The PDK used here is ASAP7 with modified .lib files: the timing, capacitance and power values were changed, while the .lef, .gds and wire RC files are unchanged. All results below are for the modified .lib, and differ from what the original PDK gives.

`src/rtl/acc_sched_if.sv`:
```
// Command, status and datapath-control bundle between the upstream
// controller (master) and the acc_sched run sequencer (slave).
interface acc_sched_if #(
   parameter int LEN_W  = 8,
   parameter int RCNT_W = 16
);
   logic              start;
   logic [LEN_W-1:0]  len;
   logic              abort;
   logic              din_valid;
   logic              sel;
   logic              acc_ce;
   logic              en;
   logic              busy;
   logic              done;
   logic              overrun;
   logic [RCNT_W-1:0] run_count;

   modport master (
      output start, len, abort, din_valid,
      input  sel, acc_ce, en, busy, done, overrun, run_count
   );

   modport slave (
      input  start, len, abort, din_valid,
      output sel, acc_ce, en, busy, done, overrun, run_count
   );
endinterface

```
`src/rtl/acc_sched.sv`:
```
// Run sequencer for the bias-preloaded accumulator datapath. Steers the
// bias mux (sel), accReg enable (acc_ce) and dout capture (en) so each run
// leaves dout = b + sum of exactly len valid samples, after a post-reset
// warm-up period. Reports busy/done/overrun and a saturating run count.
module acc_sched #(
   parameter int LEN_W  = 8,
   parameter int WARMUP = 4,
   parameter int RCNT_W = 16
) (
   input logic        clk,
   input logic        rst,
   acc_sched_if.slave bus
);
   typedef enum logic [1:0] {
      S_WARM = 2'd0,
      S_IDLE = 2'd1,
      S_RUN  = 2'd2
   } state_e;

   localparam int WARM_W = (WARMUP > 1) ? $clog2(WARMUP) : 1;

   state_e            state_q, state_d;
   logic [WARM_W-1:0] warm_q, warm_d;
   logic [LEN_W-1:0]  cnt_q, cnt_d;
   logic [LEN_W-1:0]  len_q, len_d;
   logic              done_q, done_d;
   logic              overrun_q, overrun_d;
   logic [RCNT_W-1:0] run_count_q, run_count_d;

   logic              warm_last;
   logic              last_sample;

   // Warm-up ends on the WARMUP-th edge after reset release (first edge if 0).
   assign warm_last   = (WARMUP == 0) || (int'(warm_q) >= WARMUP - 1);
   assign last_sample = (cnt_q == len_q - LEN_W'(1));

   assign bus.done      = done_q;
   assign bus.overrun   = overrun_q;
   assign bus.run_count = run_count_q;

   // State register and run bookkeeping; reset abandons any partial run.
   always_ff @(posedge clk or posedge rst) begin
      // NOTE: non-blocking assignments so every register samples pre-edge values.
      if (rst) begin
         state_q     <= S_WARM;
         warm_q      <= '0;
         cnt_q       <= '0;
         len_q       <= '0;
         done_q      <= 1'b0;
         overrun_q   <= 1'b0;
         run_count_q <= '0;
      end else begin
         state_q     <= state_d;
         warm_q      <= warm_d;
         cnt_q       <= cnt_d;
         len_q       <= len_d;
         done_q      <= done_d;
         overrun_q   <= overrun_d;
         run_count_q <= run_count_d;
      end
   end

   // Next-state and Mealy datapath controls; abort overrides the sample path.
   always_comb begin
      // NOTE: every signal gets a default first so no branch can infer a latch.
      state_d     = state_q;
      warm_d      = warm_q;
      cnt_d       = cnt_q;
      len_d       = len_q;
      done_d      = 1'b0;
      overrun_d   = bus.start && (state_q != S_IDLE);
      run_count_d = run_count_q;
      bus.sel     = 1'b0;
      bus.acc_ce  = 1'b0;
      bus.en      = 1'b0;
      bus.busy    = 1'b1;

      unique case (state_q)
         S_WARM: begin
            if (warm_last) begin
               state_d = S_IDLE;
            end else begin
               warm_d = warm_q + WARM_W'(1);
            end
         end
         S_IDLE: begin
            bus.busy = 1'b0;
            // A zero-length command is silently ignored.
            if (bus.start && (bus.len != '0)) begin
               len_d   = bus.len;
               cnt_d   = '0;
               state_d = S_RUN;
            end
         end
         S_RUN: begin
            if (bus.abort) begin
               state_d = S_IDLE;
            end else if (bus.din_valid) begin
               bus.acc_ce = 1'b1;
               bus.sel    = (cnt_q == '0);
               bus.en     = last_sample;
               cnt_d      = cnt_q + LEN_W'(1);
               if (last_sample) begin
                  state_d = S_IDLE;
                  done_d  = 1'b1;
                  if (run_count_q != '1) begin
                     run_count_d = run_count_q + RCNT_W'(1);
                  end
               end
            end
         end
         default: begin
            state_d = S_WARM;
         end
      endcase
   end
endmodule

```
`src/flat_wrapper.sv`:
```
// flat-port wrapper written by rule: the top's interface ports become plain ports
module acc_sched_flat 
#(
   parameter int LEN_W  = 8,
   parameter int WARMUP = 4,
   parameter int RCNT_W = 16
)
  (clk, rst, bus_start, bus_len, bus_abort, bus_din_valid, bus_sel, bus_acc_ce, bus_en, bus_busy, bus_done, bus_overrun, bus_run_count);
  acc_sched_if #(.LEN_W(LEN_W), .RCNT_W(RCNT_W)) bus_i ();
  input logic clk;
  input logic rst;
  input wire logic [$bits(bus_i.start)-1:0] bus_start;
  input wire logic [$bits(bus_i.len)-1:0] bus_len;
  input wire logic [$bits(bus_i.abort)-1:0] bus_abort;
  input wire logic [$bits(bus_i.din_valid)-1:0] bus_din_valid;
  output wire logic [$bits(bus_i.sel)-1:0] bus_sel;
  output wire logic [$bits(bus_i.acc_ce)-1:0] bus_acc_ce;
  output wire logic [$bits(bus_i.en)-1:0] bus_en;
  output wire logic [$bits(bus_i.busy)-1:0] bus_busy;
  output wire logic [$bits(bus_i.done)-1:0] bus_done;
  output wire logic [$bits(bus_i.overrun)-1:0] bus_overrun;
  output wire logic [$bits(bus_i.run_count)-1:0] bus_run_count;
  assign bus_i.start = bus_start;
  assign bus_i.len = bus_len;
  assign bus_i.abort = bus_abort;
  assign bus_i.din_valid = bus_din_valid;
  assign bus_sel = bus_i.sel;
  assign bus_acc_ce = bus_i.acc_ce;
  assign bus_en = bus_i.en;
  assign bus_busy = bus_i.busy;
  assign bus_done = bus_i.done;
  assign bus_overrun = bus_i.overrun;
  assign bus_run_count = bus_i.run_count;
  acc_sched #(.LEN_W(LEN_W), .WARMUP(WARMUP), .RCNT_W(RCNT_W)) u_core (.clk(clk), .rst(rst), .bus(bus_i));
endmodule
```
`config.mk`:
```
export PLATFORM = asap7
export DESIGN_NAME = acc_sched_flat
export DESIGN_NICKNAME = d
export VERILOG_FILES = /design/src/rtl/acc_sched_if.sv /design/src/rtl/acc_sched.sv /design/src/flat_wrapper.sv
export SDC_FILE = /design/constraint.sdc
export NUM_CORES = 1
export LEC_CHECK = 0
export BC_NLDM_LIB_FILES = /design/modified/asap7sc7p5t_AO_RVT_FF_nldm_211120.lib /design/modified/asap7sc7p5t_INVBUF_RVT_FF_nldm_220122.lib /design/modified/asap7sc7p5t_OA_RVT_FF_nldm_211120.lib /design/modified/asap7sc7p5t_SIMPLE_RVT_FF_nldm_211120.lib /design/modified/asap7sc7p5t_SEQ_RVT_FF_nldm_220123.lib
export BUFFER_PORTS_ARGS = -buffer_cell BUFx4_ASAP7_75t_R
export CELL_PAD_IN_SITES_DETAIL_PLACEMENT = 0
export CELL_PAD_IN_SITES_GLOBAL_PLACEMENT = 1
export CORE_ASPECT_RATIO = 0.75
export CORE_MARGIN = 0.75
export CORE_UTILIZATION = 51
export CORNER = BC
export CTS_CLUSTER_DIAMETER = 20
export DETAILED_ROUTE_END_ITERATION = 10
export GPL_TIMING_DRIVEN = 0
export PLACE_DENSITY = 0.93
export SKIP_LAST_GASP = 1
export SYNTH_ARGS = -nofsm -noshare
export SYNTH_HDL_FRONTEND = slang
export SYNTH_SLANG_ARGS = --single-unit
```
`constraint.sdc`:
```
# times in ps, capacitances in fF
create_clock -name clk -period 908 [get_ports clk]
set_clock_uncertainty 5 [all_clocks]
set_input_delay 45.4 -clock clk [delete_from_list [all_inputs] [get_ports clk]]
set_output_delay 45.4 -clock clk [all_outputs]
set_load 1 [all_outputs]
```
`asap7_excerpts/config.mk`:
```
# Some lines of asap7/config.mk
# The design's config.mk overrides what is set with ?=.
export DONT_USE_CELLS          = *x1p*_ASAP7* *xp*_ASAP7*
export DONT_USE_CELLS          += SDF* ICG*
export IO_PLACER_H             ?= M4
export IO_PLACER_V             ?= M5
export MIN_ROUTING_LAYER       ?= M2
export MIN_CLK_ROUTING_LAYER   ?= M4
export MAX_ROUTING_LAYER       ?= M7
```
`asap7_excerpts/tech.lef`:
```
# Some lines of asap7/lef/asap7_tech_1x_201209.lef
LAYER M1
  TYPE ROUTING ;
  DIRECTION VERTICAL ;
  PITCH 0.036 ;
  WIDTH 0.018 ;
END M1
LAYER M2
  TYPE ROUTING ;
  DIRECTION HORIZONTAL ;
  WIDTH 0.018 ;
  PITCH 0.045 0.036 ;
END M2
LAYER M3
  TYPE ROUTING ;
  DIRECTION VERTICAL ;
  PITCH 0.036 ;
  WIDTH 0.018 ;
END M3
LAYER M4
  TYPE ROUTING ;
  DIRECTION HORIZONTAL ;
  PITCH 0.048 ;
  WIDTH 0.024 ;
END M4
LAYER M5
  TYPE ROUTING ;
  DIRECTION VERTICAL ;
  PITCH 0.048 ;
  WIDTH 0.024 ;
END M5
LAYER M6
  TYPE ROUTING ;
  DIRECTION HORIZONTAL ;
  PITCH 0.064 ;
  WIDTH 0.032 ;
END M6
LAYER M7
  TYPE ROUTING ;
  DIRECTION VERTICAL ;
  PITCH 0.064 ;
  WIDTH 0.032 ;
  TYPE ROUTING ;
  DIRECTION VERTICAL ;
END M7
# Some lines of asap7/lef/asap7sc7p5t_28_R_1x_220121a.lef
SITE asap7sc7p5t
  CLASS CORE ;
  SIZE 0.054 BY 0.270 ;
END asap7sc7p5t
```
`asap7_excerpts/setRC.tcl`:
```
# Some lines of asap7/setRC.tcl
# kohm/um and fF/um, for estimates until the routed wires are extracted.
set_layer_rc -layer M2 -resistance 4.62311E-02 -capacitance 1.84542E-01
set_layer_rc -layer M3 -resistance 3.63251E-02 -capacitance 1.53955E-01
set_layer_rc -layer M4 -resistance 2.03083E-02 -capacitance 1.89434E-01
set_layer_rc -layer M5 -resistance 1.93005E-02 -capacitance 1.71593E-01
set_layer_rc -layer M6 -resistance 1.18619E-02 -capacitance 1.76146E-01
set_layer_rc -layer M7 -resistance 1.25311E-02 -capacitance 1.47030E-01
set_wire_rc -signal -resistance 3.23151E-02 -capacitance 1.73323E-01
set_wire_rc -clock -resistance 5.13971E-02 -capacitance 1.44549E-01
```
`asap7_excerpts/modified/cells.lib`:
```
/* modified .lib (not the original values) */
/* An excerpt, not the whole library; the values are the modified ones that the flow read. It holds,
   for a selection of cell families, the type with the most total area after synthesis of the first
   run. Some cells of the worst setup path after synthesis of the first run are included. Delay
   tables are given for some arcs of that path, cut to the rows and columns near its slews and
   loads. Where several tables fit an arc's edges, the slowest sets its delay; tables that set no
   delay on this path are left out. Further tables are examples, with their first few index points
   only. Units and nominal conditions, the same in each file, are given once. Other cells,
   attributes and tables are omitted. */
/* /design/modified/asap7sc7p5t_AO_RVT_FF_nldm_211120.lib (modified) */
library (asap7sc7p5t_AO_RVT_FF_nldm_211120) {
  delay_model : table_lookup;
  capacitive_load_unit (1,ff);
  leakage_power_unit : "1pW";
  time_unit : "1ps";
  voltage_unit : "1V";
  input_threshold_pct_fall : 50;
  input_threshold_pct_rise : 50;
  nom_voltage : 0.77;
  output_threshold_pct_fall : 50;
  output_threshold_pct_rise : 50;
  slew_lower_threshold_pct_fall : 10;
  slew_lower_threshold_pct_rise : 10;
  slew_upper_threshold_pct_fall : 90;
  slew_upper_threshold_pct_rise : 90;
  lu_table_template (delay_template_7x7_x1) {
    variable_1 : input_net_transition;
    variable_2 : total_output_net_capacitance;
  }
  cell (AO21x1_ASAP7_75t_R) {
    area : 0.08748;
    leakage_power () {
      value : 37.7269;
    }
    pin (Y) {
      direction : output;
      function : "(A1 * A2) + (B)";
      max_capacitance : 46.08;
      timing () {
        related_pin : "A1";
        timing_sense : positive_unate;
        timing_type : combinational;
        cell_rise (delay_template_7x7_x1) {
          index_1 ("5, 10, 20");
          index_2 ("0.72, 1.44");
          values ( \
            "16.2433, 19.2398", \
            "17.3998, 20.4013", \
            "19.3148, 22.3711" \
          );
        }
      }
    }
    pin (A1) {
      direction : input;
      capacitance : 0.595208;
    }
    pin (A2) {
      direction : input;
      capacitance : 0.608806;
    }
    pin (B) {
      direction : input;
      capacitance : 0.609084;
    }
  }
}
/* /design/modified/asap7sc7p5t_INVBUF_RVT_FF_nldm_220122.lib (modified) */
library (asap7sc7p5t_INVBUF_RVT_FF_nldm_211120) {
  lu_table_template (delay_template_7x7_x1) {
    variable_1 : input_net_transition;
    variable_2 : total_output_net_capacitance;
  }
  cell (BUFx6f_ASAP7_75t_R) {
    area : 0.1458;
    leakage_power () {
      value : 138.293;
    }
    pin (Y) {
      direction : output;
      function : "A";
      max_capacitance : 184.32;
      timing () {
        related_pin : "A";
        timing_sense : positive_unate;
        timing_type : combinational;
        cell_fall (delay_template_7x7_x1) {
          index_1 ("20, 40");
          index_2 ("5.76, 11.52, 23.04");
          values ( \
            "32.0099, 36.8072, 45.3906", \
            "39.9843, 45.004, 53.7726" \
          );
        }
      }
    }
    pin (A) {
      direction : input;
      capacitance : 1.29317;
    }
  }
  cell (INVx1_ASAP7_75t_R) {
    area : 0.04374;
    leakage_power () {
      value : 18.5912;
    }
    pin (Y) {
      direction : output;
      function : "!A";
      max_capacitance : 46.08;
      timing () {
        related_pin : "A";
        timing_sense : negative_unate;
        timing_type : combinational;
        cell_rise (delay_template_7x7_x1) {
          index_1 ("5, 10, 20");
          index_2 ("0.72, 1.44");
          values ( \
            "6.69248, 9.2372", \
            "8.59699, 11.4041", \
            "11.2922, 15.021" \
          );
        }
      }
    }
    pin (A) {
      direction : input;
      capacitance : 0.888831;
    }
  }
}
/* /design/modified/asap7sc7p5t_OA_RVT_FF_nldm_211120.lib (modified) */
library (asap7sc7p5t_OA_RVT_FF_nldm_211120) {
  lu_table_template (delay_template_7x7_x1) {
    variable_1 : input_net_transition;
    variable_2 : total_output_net_capacitance;
  }
  cell (OA211x2_ASAP7_75t_R) {
    area : 0.11664;
    pin (Y) {
      direction : output;
      function : "(A1 * B * C) + (A2 * B * C)";
      max_capacitance : 92.16;
      timing () {
        related_pin : "B";
        timing_sense : positive_unate;
        timing_type : combinational;
        when : "(A1 * A2 * C)";
        cell_fall (delay_template_7x7_x1) {
          index_1 ("10, 20");
          index_2 ("1.44, 2.88");
          values ( \
            "30.1415, 33.3334", \
            "33.6132, 36.8097" \
          );
        }
      }
    }
    pin (A1) {
      direction : input;
      capacitance : 0.535754;
    }
    pin (A2) {
      direction : input;
      capacitance : 0.564715;
    }
    pin (B) {
      direction : input;
      capacitance : 0.432647;
    }
    pin (C) {
      direction : input;
      capacitance : 0.442788;
    }
  }
  cell (OAI21x1_ASAP7_75t_R) {
    area : 0.11664;
    leakage_power () {
      value : 40.2928;
    }
    pin (Y) {
      direction : output;
      function : "(!A1 * !A2) + (!B)";
      max_capacitance : 46.08;
    }
    pin (A1) {
      direction : input;
      capacitance : 1.22682;
    }
    pin (A2) {
      direction : input;
      capacitance : 1.06813;
    }
    pin (B) {
      direction : input;
      capacitance : 1.3651;
    }
  }
}
/* /design/modified/asap7sc7p5t_SIMPLE_RVT_FF_nldm_211120.lib (modified) */
library (asap7sc7p5t_SIMPLE_RVT_FF_nldm_250407) {
  lu_table_template (delay_template_7x7) {
    variable_1 : input_net_transition;
    variable_2 : total_output_net_capacitance;
  }
  power_lut_template (power_template_7x7) {
    variable_1 : input_transition_time;
    variable_2 : total_output_net_capacitance;
  }
  cell (AND4x1_ASAP7_75t_R) {
    area : 0.10206;
    cell_leakage_power : 31.6415;
    leakage_power () {
      value : 31.6415;
    }
    pin (Y) {
      direction : output;
      function : "(A * B * C * D)";
      max_capacitance : 46.08;
      timing () {
        related_pin : "A";
        timing_sense : positive_unate;
        timing_type : combinational;
        cell_rise (delay_template_7x7) {
          index_1 ("5, 10, 20");
          index_2 ("0.72, 1.44, 2.88");
          values ( \
            "20.3667, 23.454, 28.6364", \
            "21.6053, 24.6912, 29.8607", \
            "24.3779, 27.4498, 32.6036" \
          );
        }
      }
    }
    pin (A) {
      direction : input;
      capacitance : 0.894322;
    }
    pin (B) {
      direction : input;
      capacitance : 0.834848;
    }
    pin (C) {
      direction : input;
      capacitance : 0.832471;
    }
    pin (D) {
      direction : input;
      capacitance : 0.856876;
    }
  }
  cell (NAND2x1_ASAP7_75t_R) {
    area : 0.08748;
    cell_leakage_power : 44.5439;
    leakage_power () {
      value : 44.5439;
    }
    pin (Y) {
      direction : output;
      function : "(!A) + (!B)";
      max_capacitance : 46.08;
      timing () {
        related_pin : "A";
        timing_sense : negative_unate;
        timing_type : combinational;
        cell_rise (delay_template_7x7) {
          index_1 ("5, 10");
          index_2 ("0.72, 1.44, 2.88");
          values ( \
            "12.7181, 16.0018, 22.3849", \
            "15.4061, 18.7094, 25.136" \
          );
        }
      }
    }
    pin (A) {
      direction : input;
      capacitance : 1.48899;
    }
    pin (B) {
      direction : input;
      capacitance : 1.49116;
    }
  }
  cell (NOR2x1_ASAP7_75t_R) {
    area : 0.08748;
    cell_leakage_power : 42.6618;
    leakage_power () {
      value : 42.6618;
    }
    pin (Y) {
      direction : output;
      function : "(!A * !B)";
      max_capacitance : 46.08;
      timing () {
        related_pin : "A";
        timing_sense : negative_unate;
        timing_type : combinational;
        cell_rise (delay_template_7x7) {
          index_1 ("5, 10, 20");
          index_2 ("0.72, 1.44");
          values ( \
            "9.88478, 12.6369", \
            "11.6603, 14.5002", \
            "13.9477, 17.3337" \
          );
        }
      }
    }
    pin (A) {
      direction : input;
      capacitance : 1.07855;
    }
    pin (B) {
      direction : input;
      capacitance : 1.09315;
    }
  }
  cell (OR4x1_ASAP7_75t_R) {
    area : 0.10206;
    cell_leakage_power : 45.0715;
    leakage_power () {
      value : 45.0715;
    }
    pin (Y) {
      direction : output;
      function : "(A) + (B) + (C) + (D)";
      max_capacitance : 46.08;
      internal_power () {
        related_pin : "D";
        rise_power (power_template_7x7) {
          index_1 ("5, 10");
          index_2 ("0.72, 1.44, 2.88");
          values ( \
            "0.256076, 0.264414, 0.272027", \
            "0.253858, 0.262334, 0.269341" \
          );
        }
      }
    }
    pin (A) {
      direction : input;
      capacitance : 0.663499;
    }
    pin (B) {
      direction : input;
      capacitance : 0.619781;
    }
    pin (C) {
      direction : input;
      capacitance : 0.618457;
    }
    pin (D) {
      direction : input;
      capacitance : 0.636747;
    }
  }
  cell (OR5x2_ASAP7_75t_R) {
    area : 0.13122;
    pin (Y) {
      direction : output;
      function : "(A) + (B) + (C) + (D) + (E)";
      max_capacitance : 92.16;
      timing () {
        related_pin : "B";
        timing_sense : positive_unate;
        timing_type : combinational;
        cell_fall (delay_template_7x7) {
          index_1 ("10, 20, 40");
          index_2 ("1.44, 2.88, 5.76");
          values ( \
            "58.7758, 64.6477, 74.0332", \
            "62.1672, 68.0377, 77.4267", \
            "69.3976, 75.2639, 84.6212" \
          );
        }
      }
    }
    pin (A) {
      direction : input;
      capacitance : 0.572936;
    }
    pin (B) {
      direction : input;
      capacitance : 0.527768;
    }
    pin (C) {
      direction : input;
      capacitance : 0.52576;
    }
    pin (D) {
      direction : input;
      capacitance : 0.525634;
    }
    pin (E) {
      direction : input;
      capacitance : 0.568027;
    }
  }
  cell (TIEHIx1_ASAP7_75t_R) {
    area : 0.04374;
    cell_leakage_power : 0.423775;
    leakage_power () {
      value : 0.423775;
    }
    pin (H) {
      direction : output;
      function : "1";
    }
  }
  cell (XNOR2x1_ASAP7_75t_R) {
    area : 0.17496;
    pin (Y) {
      direction : output;
      function : "(A * B) + (!A * !B)";
      max_capacitance : 46.08;
      timing () {
        related_pin : "B";
        timing_sense : positive_unate;
        timing_type : combinational;
        when : "A";
        cell_fall (delay_template_7x7) {
          index_1 ("20, 40, 80");
          index_2 ("1.44, 2.88, 5.76");
          values ( \
            "23.3962, 27.2574, 34.5411", \
            "28.6521, 32.5548, 39.8801", \
            "35.9658, 39.9583, 47.2757" \
          );
        }
      }
    }
    pin (A) {
      direction : input;
      capacitance : 1.76528;
    }
    pin (B) {
      direction : input;
      capacitance : 1.7842;
    }
  }
  cell (XNOR2x2_ASAP7_75t_R) {
    area : 0.16038;
    cell_leakage_power : 126.579;
    leakage_power () {
      value : 126.579;
    }
    pin (Y) {
      direction : output;
      function : "(A * B) + (!A * !B)";
      max_capacitance : 92.16;
      internal_power () {
        related_pin : "B";
        rise_power (power_template_7x7) {
          index_1 ("5, 10");
          index_2 ("1.44, 2.88");
          values ( \
            "1.12751, 1.1453", \
            "1.11674, 1.13347" \
          );
        }
      }
    }
    pin (A) {
      direction : input;
      capacitance : 1.13635;
    }
    pin (B) {
      direction : input;
      capacitance : 1.06506;
    }
  }
}
/* /design/modified/asap7sc7p5t_SEQ_RVT_FF_nldm_220123.lib (modified) */
library (asap7sc7p5t_SEQ_RVT_FF_nldm_220123) {
  lu_table_template (delay_template_7x7) {
    variable_1 : input_net_transition;
    variable_2 : total_output_net_capacitance;
  }
  power_lut_template (passive_power_template_7x1) {
    variable_1 : input_transition_time;
  }
  cell (DFFASRHQNx1_ASAP7_75t_R) {
    area : 0.37908;
    leakage_power () {
      value : 95.3355;
    }
    pin (QN) {
      direction : output;
      function : "IQN";
      max_capacitance : 46.08;
      timing () {
        related_pin : "CLK";
        timing_sense : non_unate;
        timing_type : rising_edge;
        cell_fall (delay_template_7x7) {
          index_1 ("5, 10");
          index_2 ("2.88, 5.76");
          values ( \
            "93.5132, 112.78", \
            "96.589, 115.85" \
          );
        }
      }
    }
    pin (CLK) {
      direction : input;
      capacitance : 0.714476;
      internal_power () {
        when : "(!D * !RESETN * !SETN * !QN)";
        rise_power (passive_power_template_7x1) {
          index_1 ("5, 10");
          values ( \
            "0.16725, 0.16483" \
          );
        }
      }
    }
    pin (D) {
      direction : input;
      capacitance : 0.885269;
    }
    pin (RESETN) {
      direction : input;
      capacitance : 1.14013;
    }
    pin (SETN) {
      direction : input;
      capacitance : 1.65353;
    }
    ff (IQN,IQNN) {
      clear : "!SETN";
      clocked_on : "CLK";
      next_state : "!D";
      preset : "!RESETN";
    }
  }
}
```
Results with the modified .lib:
Cells and area after synthesis of the first run, for the excerpt's cell types
- cells by type (cell type ; count ; total area (um^2)):
    DFFASRHQNx1 ; 38 ; 14.405
    XNOR2x2 ; 11 ; 1.764
    OR4x1 ; 17 ; 1.735
    INVx1 ; 29 ; 1.268
    NAND2x1 ; 14 ; 1.225
    XNOR2x1 ; 7 ; 1.225
    BUFx6f ; 7 ; 1.021
    OAI21x1 ; 8 ; 0.933
    AND4x1 ; 6 ; 0.612
    NOR2x1 ; 6 ; 0.525
    OA211x2 ; 4 ; 0.467
    AO21x1 ; 5 ; 0.437
    OR5x2 ; 1 ; 0.131
    TIEHIx1 ; 1 ; 0.044
    types not in the excerpt (20) ; 65 ; 7.246
    total ; 219 ; 33.038

Slew, load and delay along the worst setup path after synthesis of the first run
No wires, ideal clock.
- kind: reg2reg
- clock arrival at the launching flip-flop: 0.0 ps
- arc by arc (cell type ; pins ; edges ; input transition (ps) ; output load (fF) ; cell delay (ps)):
    DFFASRHQNx1 ; CLK to QN ; rise to fall ; 0.0 ; 5.43 ; 107.5
    XNOR2x1 ; B to Y ; fall to fall ; 77.8 ; 3.97 ; 42.3
    OR4x1 ; D to Y ; fall to fall ; 39.9 ; 0.43 ; 47.5
    OA211x2 ; B to Y ; fall to fall ; 14.4 ; 1.85 ; 32.6
    OR5x2 ; B to Y ; fall to fall ; 13.7 ; 5.02 ; 72.9
    BUFx6f ; A to Y ; fall to fall ; 39.5 ; 7.97 ; 41.7
    OR4x1 ; D to Y ; fall to fall ; 20.0 ; 1.78 ; 52.1
    XNOR2x1 ; B to Y ; fall to rise ; 26.7 ; 0.89 ; 14.5
- arrival: 411.1 ps
- data required time: 870.7 ps
- path slack: 459.6 ps

Results with the modified .lib:
==> flow_metrics.env, run 1 <==
export IMPL_status="complete, no violations"
export IMPL_antenna_cells=0
export IMPL_m4_length_um=56
export IMPL_worstPathArrival_ps=445
export IMPL_place_hpwl_um=433
export IMPL_crit_fanout=4
export IMPL_leakagePower_nw=13.8
export IMPL_io_pins=35
export IMPL_clk_path_buf_depth=2
export IMPL_rsz0062_at_grt="no"
export IMPL_power_share_sequential=0.252
export IMPL_place_congestion=0.567
export IMPL_slowest_delay_ps=135
export IMPL_cts_resized=0
export IMPL_tritoncts="built"
export IMPL_clkSinkCount=38
export IMPL_hp_class="in2async"
export IMPL_fin_setup_tns_ps=0
export IMPL_post_route_drc_count=0
export IMPL_start_util=0.530
export IMPL_min_period_over_period=0.545
export IMPL_startpoint_type="flip-flop"
export IMPL_drv_slew=0
export IMPL_die_area_um2=91.4
export IMPL_max_clock_freq_ghz=2.02
export IMPL_ys_seq_area_frac=0.436
export IMPL_m3_length_um=275
export IMPL_combPwrFrac=0.522
export IMPL_end_kind="primary output"
export IMPL_drt_wl_total_um=576
export IMPL_path_cells="XNOR2x1 -> OR4x1 -> OA211x2 -> OR4x1 -> NOR2x1 -> BUFx4"
export IMPL_viasPerCell=6.25
export IMPL_ys_types=34
export IMPL_avgSynthCellArea_um2=0.151
export IMPL_min_period_ps=495
export IMPL_switching_share=0.522
export IMPL_path_class="reg2out"
export IMPL_final_cell_mix="38 x DFFASRHQNx1, 38 x TIEHIx1, 34 x BUFx4"
export IMPL_hold_viol_final=0
export IMPL_final_cell_count_no_fill=370
export IMPL_worst_pin_slew_ps=98.3
export IMPL_postSynth_asyncResetShare=1.00
export IMPL_gr_usage_all_layers=0.0853
export IMPL_grt_max_degree=25
export IMPL_routedWlPerCell_um=1.56
export IMPL_ys_flop_type="DFFASRHQNx1"
export IMPL_synth_seq_cells=38
export IMPL_crit_family="flip-flops"
export IMPL_powerDensity_nw_per_um2=4180
export IMPL_dieWidth_um=10.8
export IMPL_fp_coreArea_um2=62.3
export IMPL_cts_buffers=5
export IMPL_slew_headroom=0.693
export IMPL_vdd_drop_max_uv=1410
export IMPL_synth_area_um2=33.0
export IMPL_grt_pass1_wl_um=970
export IMPL_worst_path_max_delay_cell="DFFASRHQNx1"
export IMPL_rows=25
export IMPL_required_ps=858
export IMPL_drive_gt1_frac=0.397
export IMPL_drtPass1Iterations=4
export IMPL_post_place_cells=341
export IMPL_die_height_um=8.47
export IMPL_syn_to_final_growth_pct=27.4
export IMPL_clk_latency_ps=81
export IMPL_clk_pin_slew_worst_paths_ps=61
export IMPL_grt_ovfl_total=0
export IMPL_path_buf_inv=1
export IMPL_crit_top_cell="OR4x1"
export IMPL_clock_power_share=0.227
export IMPL_via_count=2313
export IMPL_htree_levels=2
export IMPL_ys_warn_count=1
export IMPL_finalNetCount=332
export IMPL_setup_viol=0
export IMPL_switchingPower_uw=91.9
export IMPL_io_buffer_count=34
export IMPL_p_int_uw=84.2
export IMPL_synth_cells=219
export IMPL_grt_pass1_vias=2182
export IMPL_root_buffer="BUFx2"
export IMPL_ant_nets=0
export IMPL_drt_initial_drc_count=75
export IMPL_wl_m2_um=229
export IMPL_maxCapViolations=0
routing by layer:
metal | track usage | part of all wire | vias to the layer above
M1 | - | - | 886
M2 | 0.206 | 0.40 | 1280
M3 | 0.159 | 0.48 | 124
M4 | 0.0302 | 0.097 | 23
M5 | 0.0228 | 0.026 | 0
M6 | 0 | 0 | 0
M7 | 0 | 0 | -
synth_stat cells, types with 5 or more instances:
cell         count  area share
XOR2x2           5       0.024
BUFx2            5       0.011
INVx1           29       0.038
AO21x1           5       0.013
OA21x2           9       0.028
OAI21x1          8       0.028
AND3x1           5       0.013
NOR2x1           6       0.016
NAND2x1         14       0.037
AND4x1           6       0.019
DFFASRHQNx1     38        0.44
OR4x1           17       0.053
XNOR2x2         11       0.053
BUFx6f           7       0.031
OR3x1            9       0.024
XNOR2x1          7       0.037
OR2x2            6       0.016
flip-flops by register name (all words and copies together), names as in the netlist:
signal                count
u_core.len_q              8
u_core.bus.run_count     16
u_core.bus.done           1
u_core.cnt_q              8
u_core.warm_q             2
u_core.state_q            2
u_core.bus.overrun        1
per-stage QoR:
| stage | area (um^2) | hold slack, ps | worst slack, ps | utilization | total power, mW |
|---|---|---|---|---|---|
| finish | 42.1 | 4.30 | 413 | 0.675 | 0.176 |
| global route | 42.1 | 3.40 | 399 | 0.675 | 0.183 |
| CTS | 42.1 | 3.44 | 413 | 0.675 | 0.176 |
| detailed placement | 39.9 | 58.2 | 438 | 0.640 | 0.135 |
| global placement | 39.6 | 68.3 | 441 | 0.635 | 0.133 |
| floorplan | 34.7 | 34.7 | 460 | - | 0.120 |
path summary, 6_finish.rpt:
path / end / from / slack [ps] / cells past startpoint
max in group asynchronous: u_core.warm_q[0] / rst / 790 / 5
min in group clk: u_core.state_q[1] / bus_abort / 15 / 6
max: bus_en / u_core.len_q[3] / 413 / 6
min reg2reg: u_core.bus.run_count[15] / u_core.bus.run_count[15] / 74 / 1
min: u_core.bus.run_count[15] / rst / 4 / 4
max reg2reg: u_core.bus.run_count[8] / u_core.bus.run_count[0] / 418 / 7
power by group through the flow:
stage	Combinational (mW)	Sequential [mW]	Clock, mW
CTS	0.0919	0.0444	0.0402
global route	0.0963	0.0453	0.0419
finish	0.0919	0.0443	0.0399
detailed placement	0.0899	0.0448	0
floorplan	0.0759	0.0437	0
global placement	0.0883	0.0447	0
cells by family after synthesis:
group / synth area share
simple gates: 0.260
xor+xnor: 0.120
buf+inv: 0.0856
other cells: 0.00132
compound gates: 0.0966
flops: 0.436
worst register-to-register path: stages (launching register included):
cell,delay (ps)
DFFASRHQNx1,129
OR4x1,76
OR3x2,59
OR4x1,58
NOR2x1,39
BUFx6f,45
OR3x4,33
XNOR2x2,26
area by class of cell:
type,count,area (um^2)
timing repair buffer,56,5.32
tap,50,1.46
clock inverter,2,0.160
buffer,13,1.50
tie,38,1.66
fill,337,20.2
inverter,30,1.34
multi-input combinational,137,15.8
clock buffer,6,0.481
sequential,38,14.4
timing repair:
item | 4_1_cts | 5_1_grt
hold buffers | 21 | 0
setup buffers | 0 | 0
setup endpoints to repair | 0 | 0
hold endpoints to repair | 24 | 0
No activity file was read; power rests on OpenSTA's default activity.
==> run 2, diff against run 1 <==
ABC_AREA = 1   (was not set)
CORE_UTILIZATION = 43   (was 51)
PLACE_DENSITY = 0.85   (was 0.93)
clock period = 400 ps   (was 908 ps; I/O delays follow)
Results with the modified .lib:
==> flow_metrics.env, run 2 <==
export IMPL_status="finished, violations left"
export IMPL_violations="hold timing, setup timing"
export IMPL_root_buffer="BUFx4"
export IMPL_maxCapViolations=0
export IMPL_synth_compound_area_frac=0.176
export IMPL_dieWidth_um=12.2
export IMPL_slowest_delay_ps=123
export IMPL_synth_comb_area_leader="simple AND/OR/NAND/NOR gates"
export IMPL_clk_pin_slew_worst_paths_ps=39
export IMPL_synth_cells=266
export IMPL_synth_adder_area_share=0
export IMPL_post_synth_top_count_cell="INVx1"
export IMPL_hp_class="in2async"
export IMPL_clock_power_share=0.244
export IMPL_vdd_drop_max_uv=3760
export IMPL_drt_wl_total_um=681
export IMPL_ant_nets=0
export IMPL_synth_area_um2=37.2
export IMPL_clk_path_buf_depth=2
export IMPL_ys_types=34
export IMPL_required_ps=375
export IMPL_crit_family="flip-flops"
export IMPL_synth_commonest_cells="39 x INVx1, 38 x DFFASRHQNx1, 37 x OAI21x1"
export IMPL_grt_pass1_vias=2456
export IMPL_antenna_cells=0
export IMPL_syn_to_final_growth_pct=32.5
export IMPL_setup_viol=15
export IMPL_end_kind="primary output"
export IMPL_whs_ps=-0.137
export IMPL_rsz0062_at_grt="yes"
export IMPL_fp_coreArea_um2=83.7
export IMPL_worst_path_max_delay_cell="DFFASRHQNx1"
export IMPL_min_period_ps=417
export IMPL_min_period_over_period=1.04
export IMPL_ys_warn_count=1
export IMPL_drive_gt1_frac=0.413
export IMPL_leakagePower_nw=17.5
export IMPL_finalWorstSetupSlack_ps=-16.8
export IMPL_start_util=0.444
export IMPL_path_class="reg2out"
export IMPL_ys_seq_area_frac=0.387
export IMPL_rows=29
export IMPL_worstPathArrival_ps=392
export IMPL_cts_buffers=5
export IMPL_synthSimpleGateAreaFrac=0.211
export IMPL_routedWlPerCell_um=1.52
export IMPL_gr_usage_all_layers=0.0746
export IMPL_max_clock_freq_ghz=2.40
export IMPL_postSynth_asyncResetShare=1.00
export IMPL_synth_area_leaders="DFFASRHQNx1 39%, OAI21x1 12%, XOR2x2 11%, AND3x1 5.6%, NOR2x1 5.4%"
export IMPL_wl_m2_um=277
export IMPL_synth_seq_cells=38
export IMPL_worst_pin_slew_ps=110
export IMPL_clk_latency_ps=81
export IMPL_clkSinkCount=38
export IMPL_die_area_um2=117
export IMPL_multi_input_area_um2=19.2
export IMPL_die_height_um=9.55
export IMPL_power_total_uw=538
export IMPL_post_route_drc_count=0
export IMPL_yosys_area_top_type="DFFASRHQNx1"
export IMPL_m4_length_um=47
export IMPL_drtPass1Iterations=2
export IMPL_drt_initial_drc_count=34
export IMPL_nFillCells=436
export IMPL_powerDensity_nw_per_um2=10900
export IMPL_avgSynthCellArea_um2=0.140
export IMPL_grt_pass1_wl_mm=1.10
export IMPL_viasPerCell=5.90
export IMPL_path_cells="AND3x1 -> AND2x4 -> XOR2x1 -> XOR2x2 -> NOR3x1 -> AND3x2 -> BUFx6f"
export IMPL_seqCellArea_um2=14.4
export IMPL_drv_slew=0
export IMPL_largest_reg_flops=16
export IMPL_hold_viol_final=1
export IMPL_synthXorXnorAreaFrac=0.126
export IMPL_combPwrFrac=0.573
export IMPL_yosysTopAreaCellShare=0.387
export IMPL_power_share_sequential=0.183
export IMPL_final_cell_mix="38 x INVx1, 38 x BUFx4, 38 x DFFASRHQNx1, 38 x TIEHIx1, 37 x OAI21x1"
export IMPL_slew_headroom=0.655
export IMPL_io_buffer_count=34
export IMPL_htree_levels=2
export IMPL_place_hpwl_um=516
export IMPL_path_buf_inv=1
export IMPL_grt_max_degree=25
export IMPL_startpoint_type="flip-flop"
export IMPL_switchingPower_uw=264
export IMPL_crit_fanout=5
export IMPL_m3_length_um=331
export IMPL_switching_share=0.490
export IMPL_via_count=2642
export IMPL_io_pins=35
export IMPL_grt_ovfl_total=0
export IMPL_ys_flop_type="DFFASRHQNx1"
export IMPL_tritoncts="built"
export IMPL_p_int_uw=274
export IMPL_finalNetCount=402
export IMPL_place_congestion=0.557
[run 2: cell count changes after synthesis, sizes merged, moves of 12 or more]
cell,previous run,this run
INV,30,46
NOR2,6,24
AND3,5,26
XNOR2,18,2
OAI21,8,37
OR3,15,0
OR4,17,2
AO21,5,17
XOR2,6,27
AND2,4,17
[run 2: worst paths after layout]
check,from,end,slack [ps],cells past startpoint
min reg2reg,u_core.warm_q[1],u_core.warm_q[1],69,1
max reg2reg,u_core.len_q[1],u_core.bus.run_count[14],-4,11
min in group clk,bus_start,u_core.bus.overrun,4,5
min,rst,u_core.bus.run_count[1],-0.1,5
max in group asynchronous,rst,u_core.len_q[7],331,5
max,u_core.len_q[3],bus_en,-17,7
[run 2: metal layers]
layer	track usage	vias up	share of wire
M2	0.176	1439	0.41
M5	0.0295	0	0.037
M3	0.143	121	0.49
M6	0	0	0
M7	0	-	0
M1	-	1054	-
M4	0.0154	28	0.069
[run 2: repair_timing]
item                       CTS  global route
setup endpoints to repair   11            16
gates resized for setup      2             9
hold endpoints to repair    27             0
gates cloned                 0             1
pin swaps                    5            14
setup buffers                6             5
hold buffers                33             0
[run 2: power groups by stage]
stage,Clock (mW),Combinational (mW),Sequential (mW)
after global placement,0,0.270,0.102
after floorplan,0,0.240,0.0994
after detailed placement,0,0.274,0.103
after CTS,0.133,0.295,0.100
final,0.131,0.308,0.0986
after global routing,0.137,0.322,0.101
[run 2: cell families (layout without fill, tap and decap cells)]
| group | count (synthesis) | in the layout |
|---|---|---|
| AOI/OAI and AO/OA | 59 | 59 |
| xor gates and xnor gates | 29 | 29 |
| buffers and inverters | 57 | 144 |
| DFF | 38 | 38 |
| other | 1 | 38 |
| and+or+nand+nor | 82 | 82 |
[run 2: worst register-to-register path, stage delays in order (launching register included)]
cell and delay [ps]:
DFFASRHQNx1 120, BUFx3 46, AND2x2 24, XNOR2x1 23
NOR2x1 14, OAI21x1 15, NOR2x1 15, AND2x2 22
AND4x2 37, INVx5 15, BUFx12f 30, OAI21x1 13
[run 2: stage by stage]
step / setup slack, ps / cell area (um^2) / std cells / utilization / TNS (ps)
after floorplan: 24.8 / 38.8 / 303 / - / 0
after global placement: 6.52 / 44.0 / 395 / 0.525 / 0
after detailed placement: 6.17 / 44.3 / 396 / 0.529 / 0
after CTS: -24.1 / 48.3 / 442 / 0.577 / -150
after global routing: -28.6 / 49.3 / 448 / 0.589 / -193
final: -16.8 / 49.3 / 448 / 0.589 / -47.3
[run 2: cell type report]
| class | instances | share of cell area |
|---|---|---|
| clock buffers | 7 | 0.0216 |
| plain buffers | 10 | 0.0272 |
| tie cells | 38 | 0.0337 |
| well taps | 58 | 0.0343 |
| multi-input cells | 170 | 0.390 |
| flip-flops and latches | 38 | 0.292 |
| inverters | 46 | 0.0447 |
| repair buffers | 80 | 0.155 |
| clock inverters | 1 | 0.00177 |
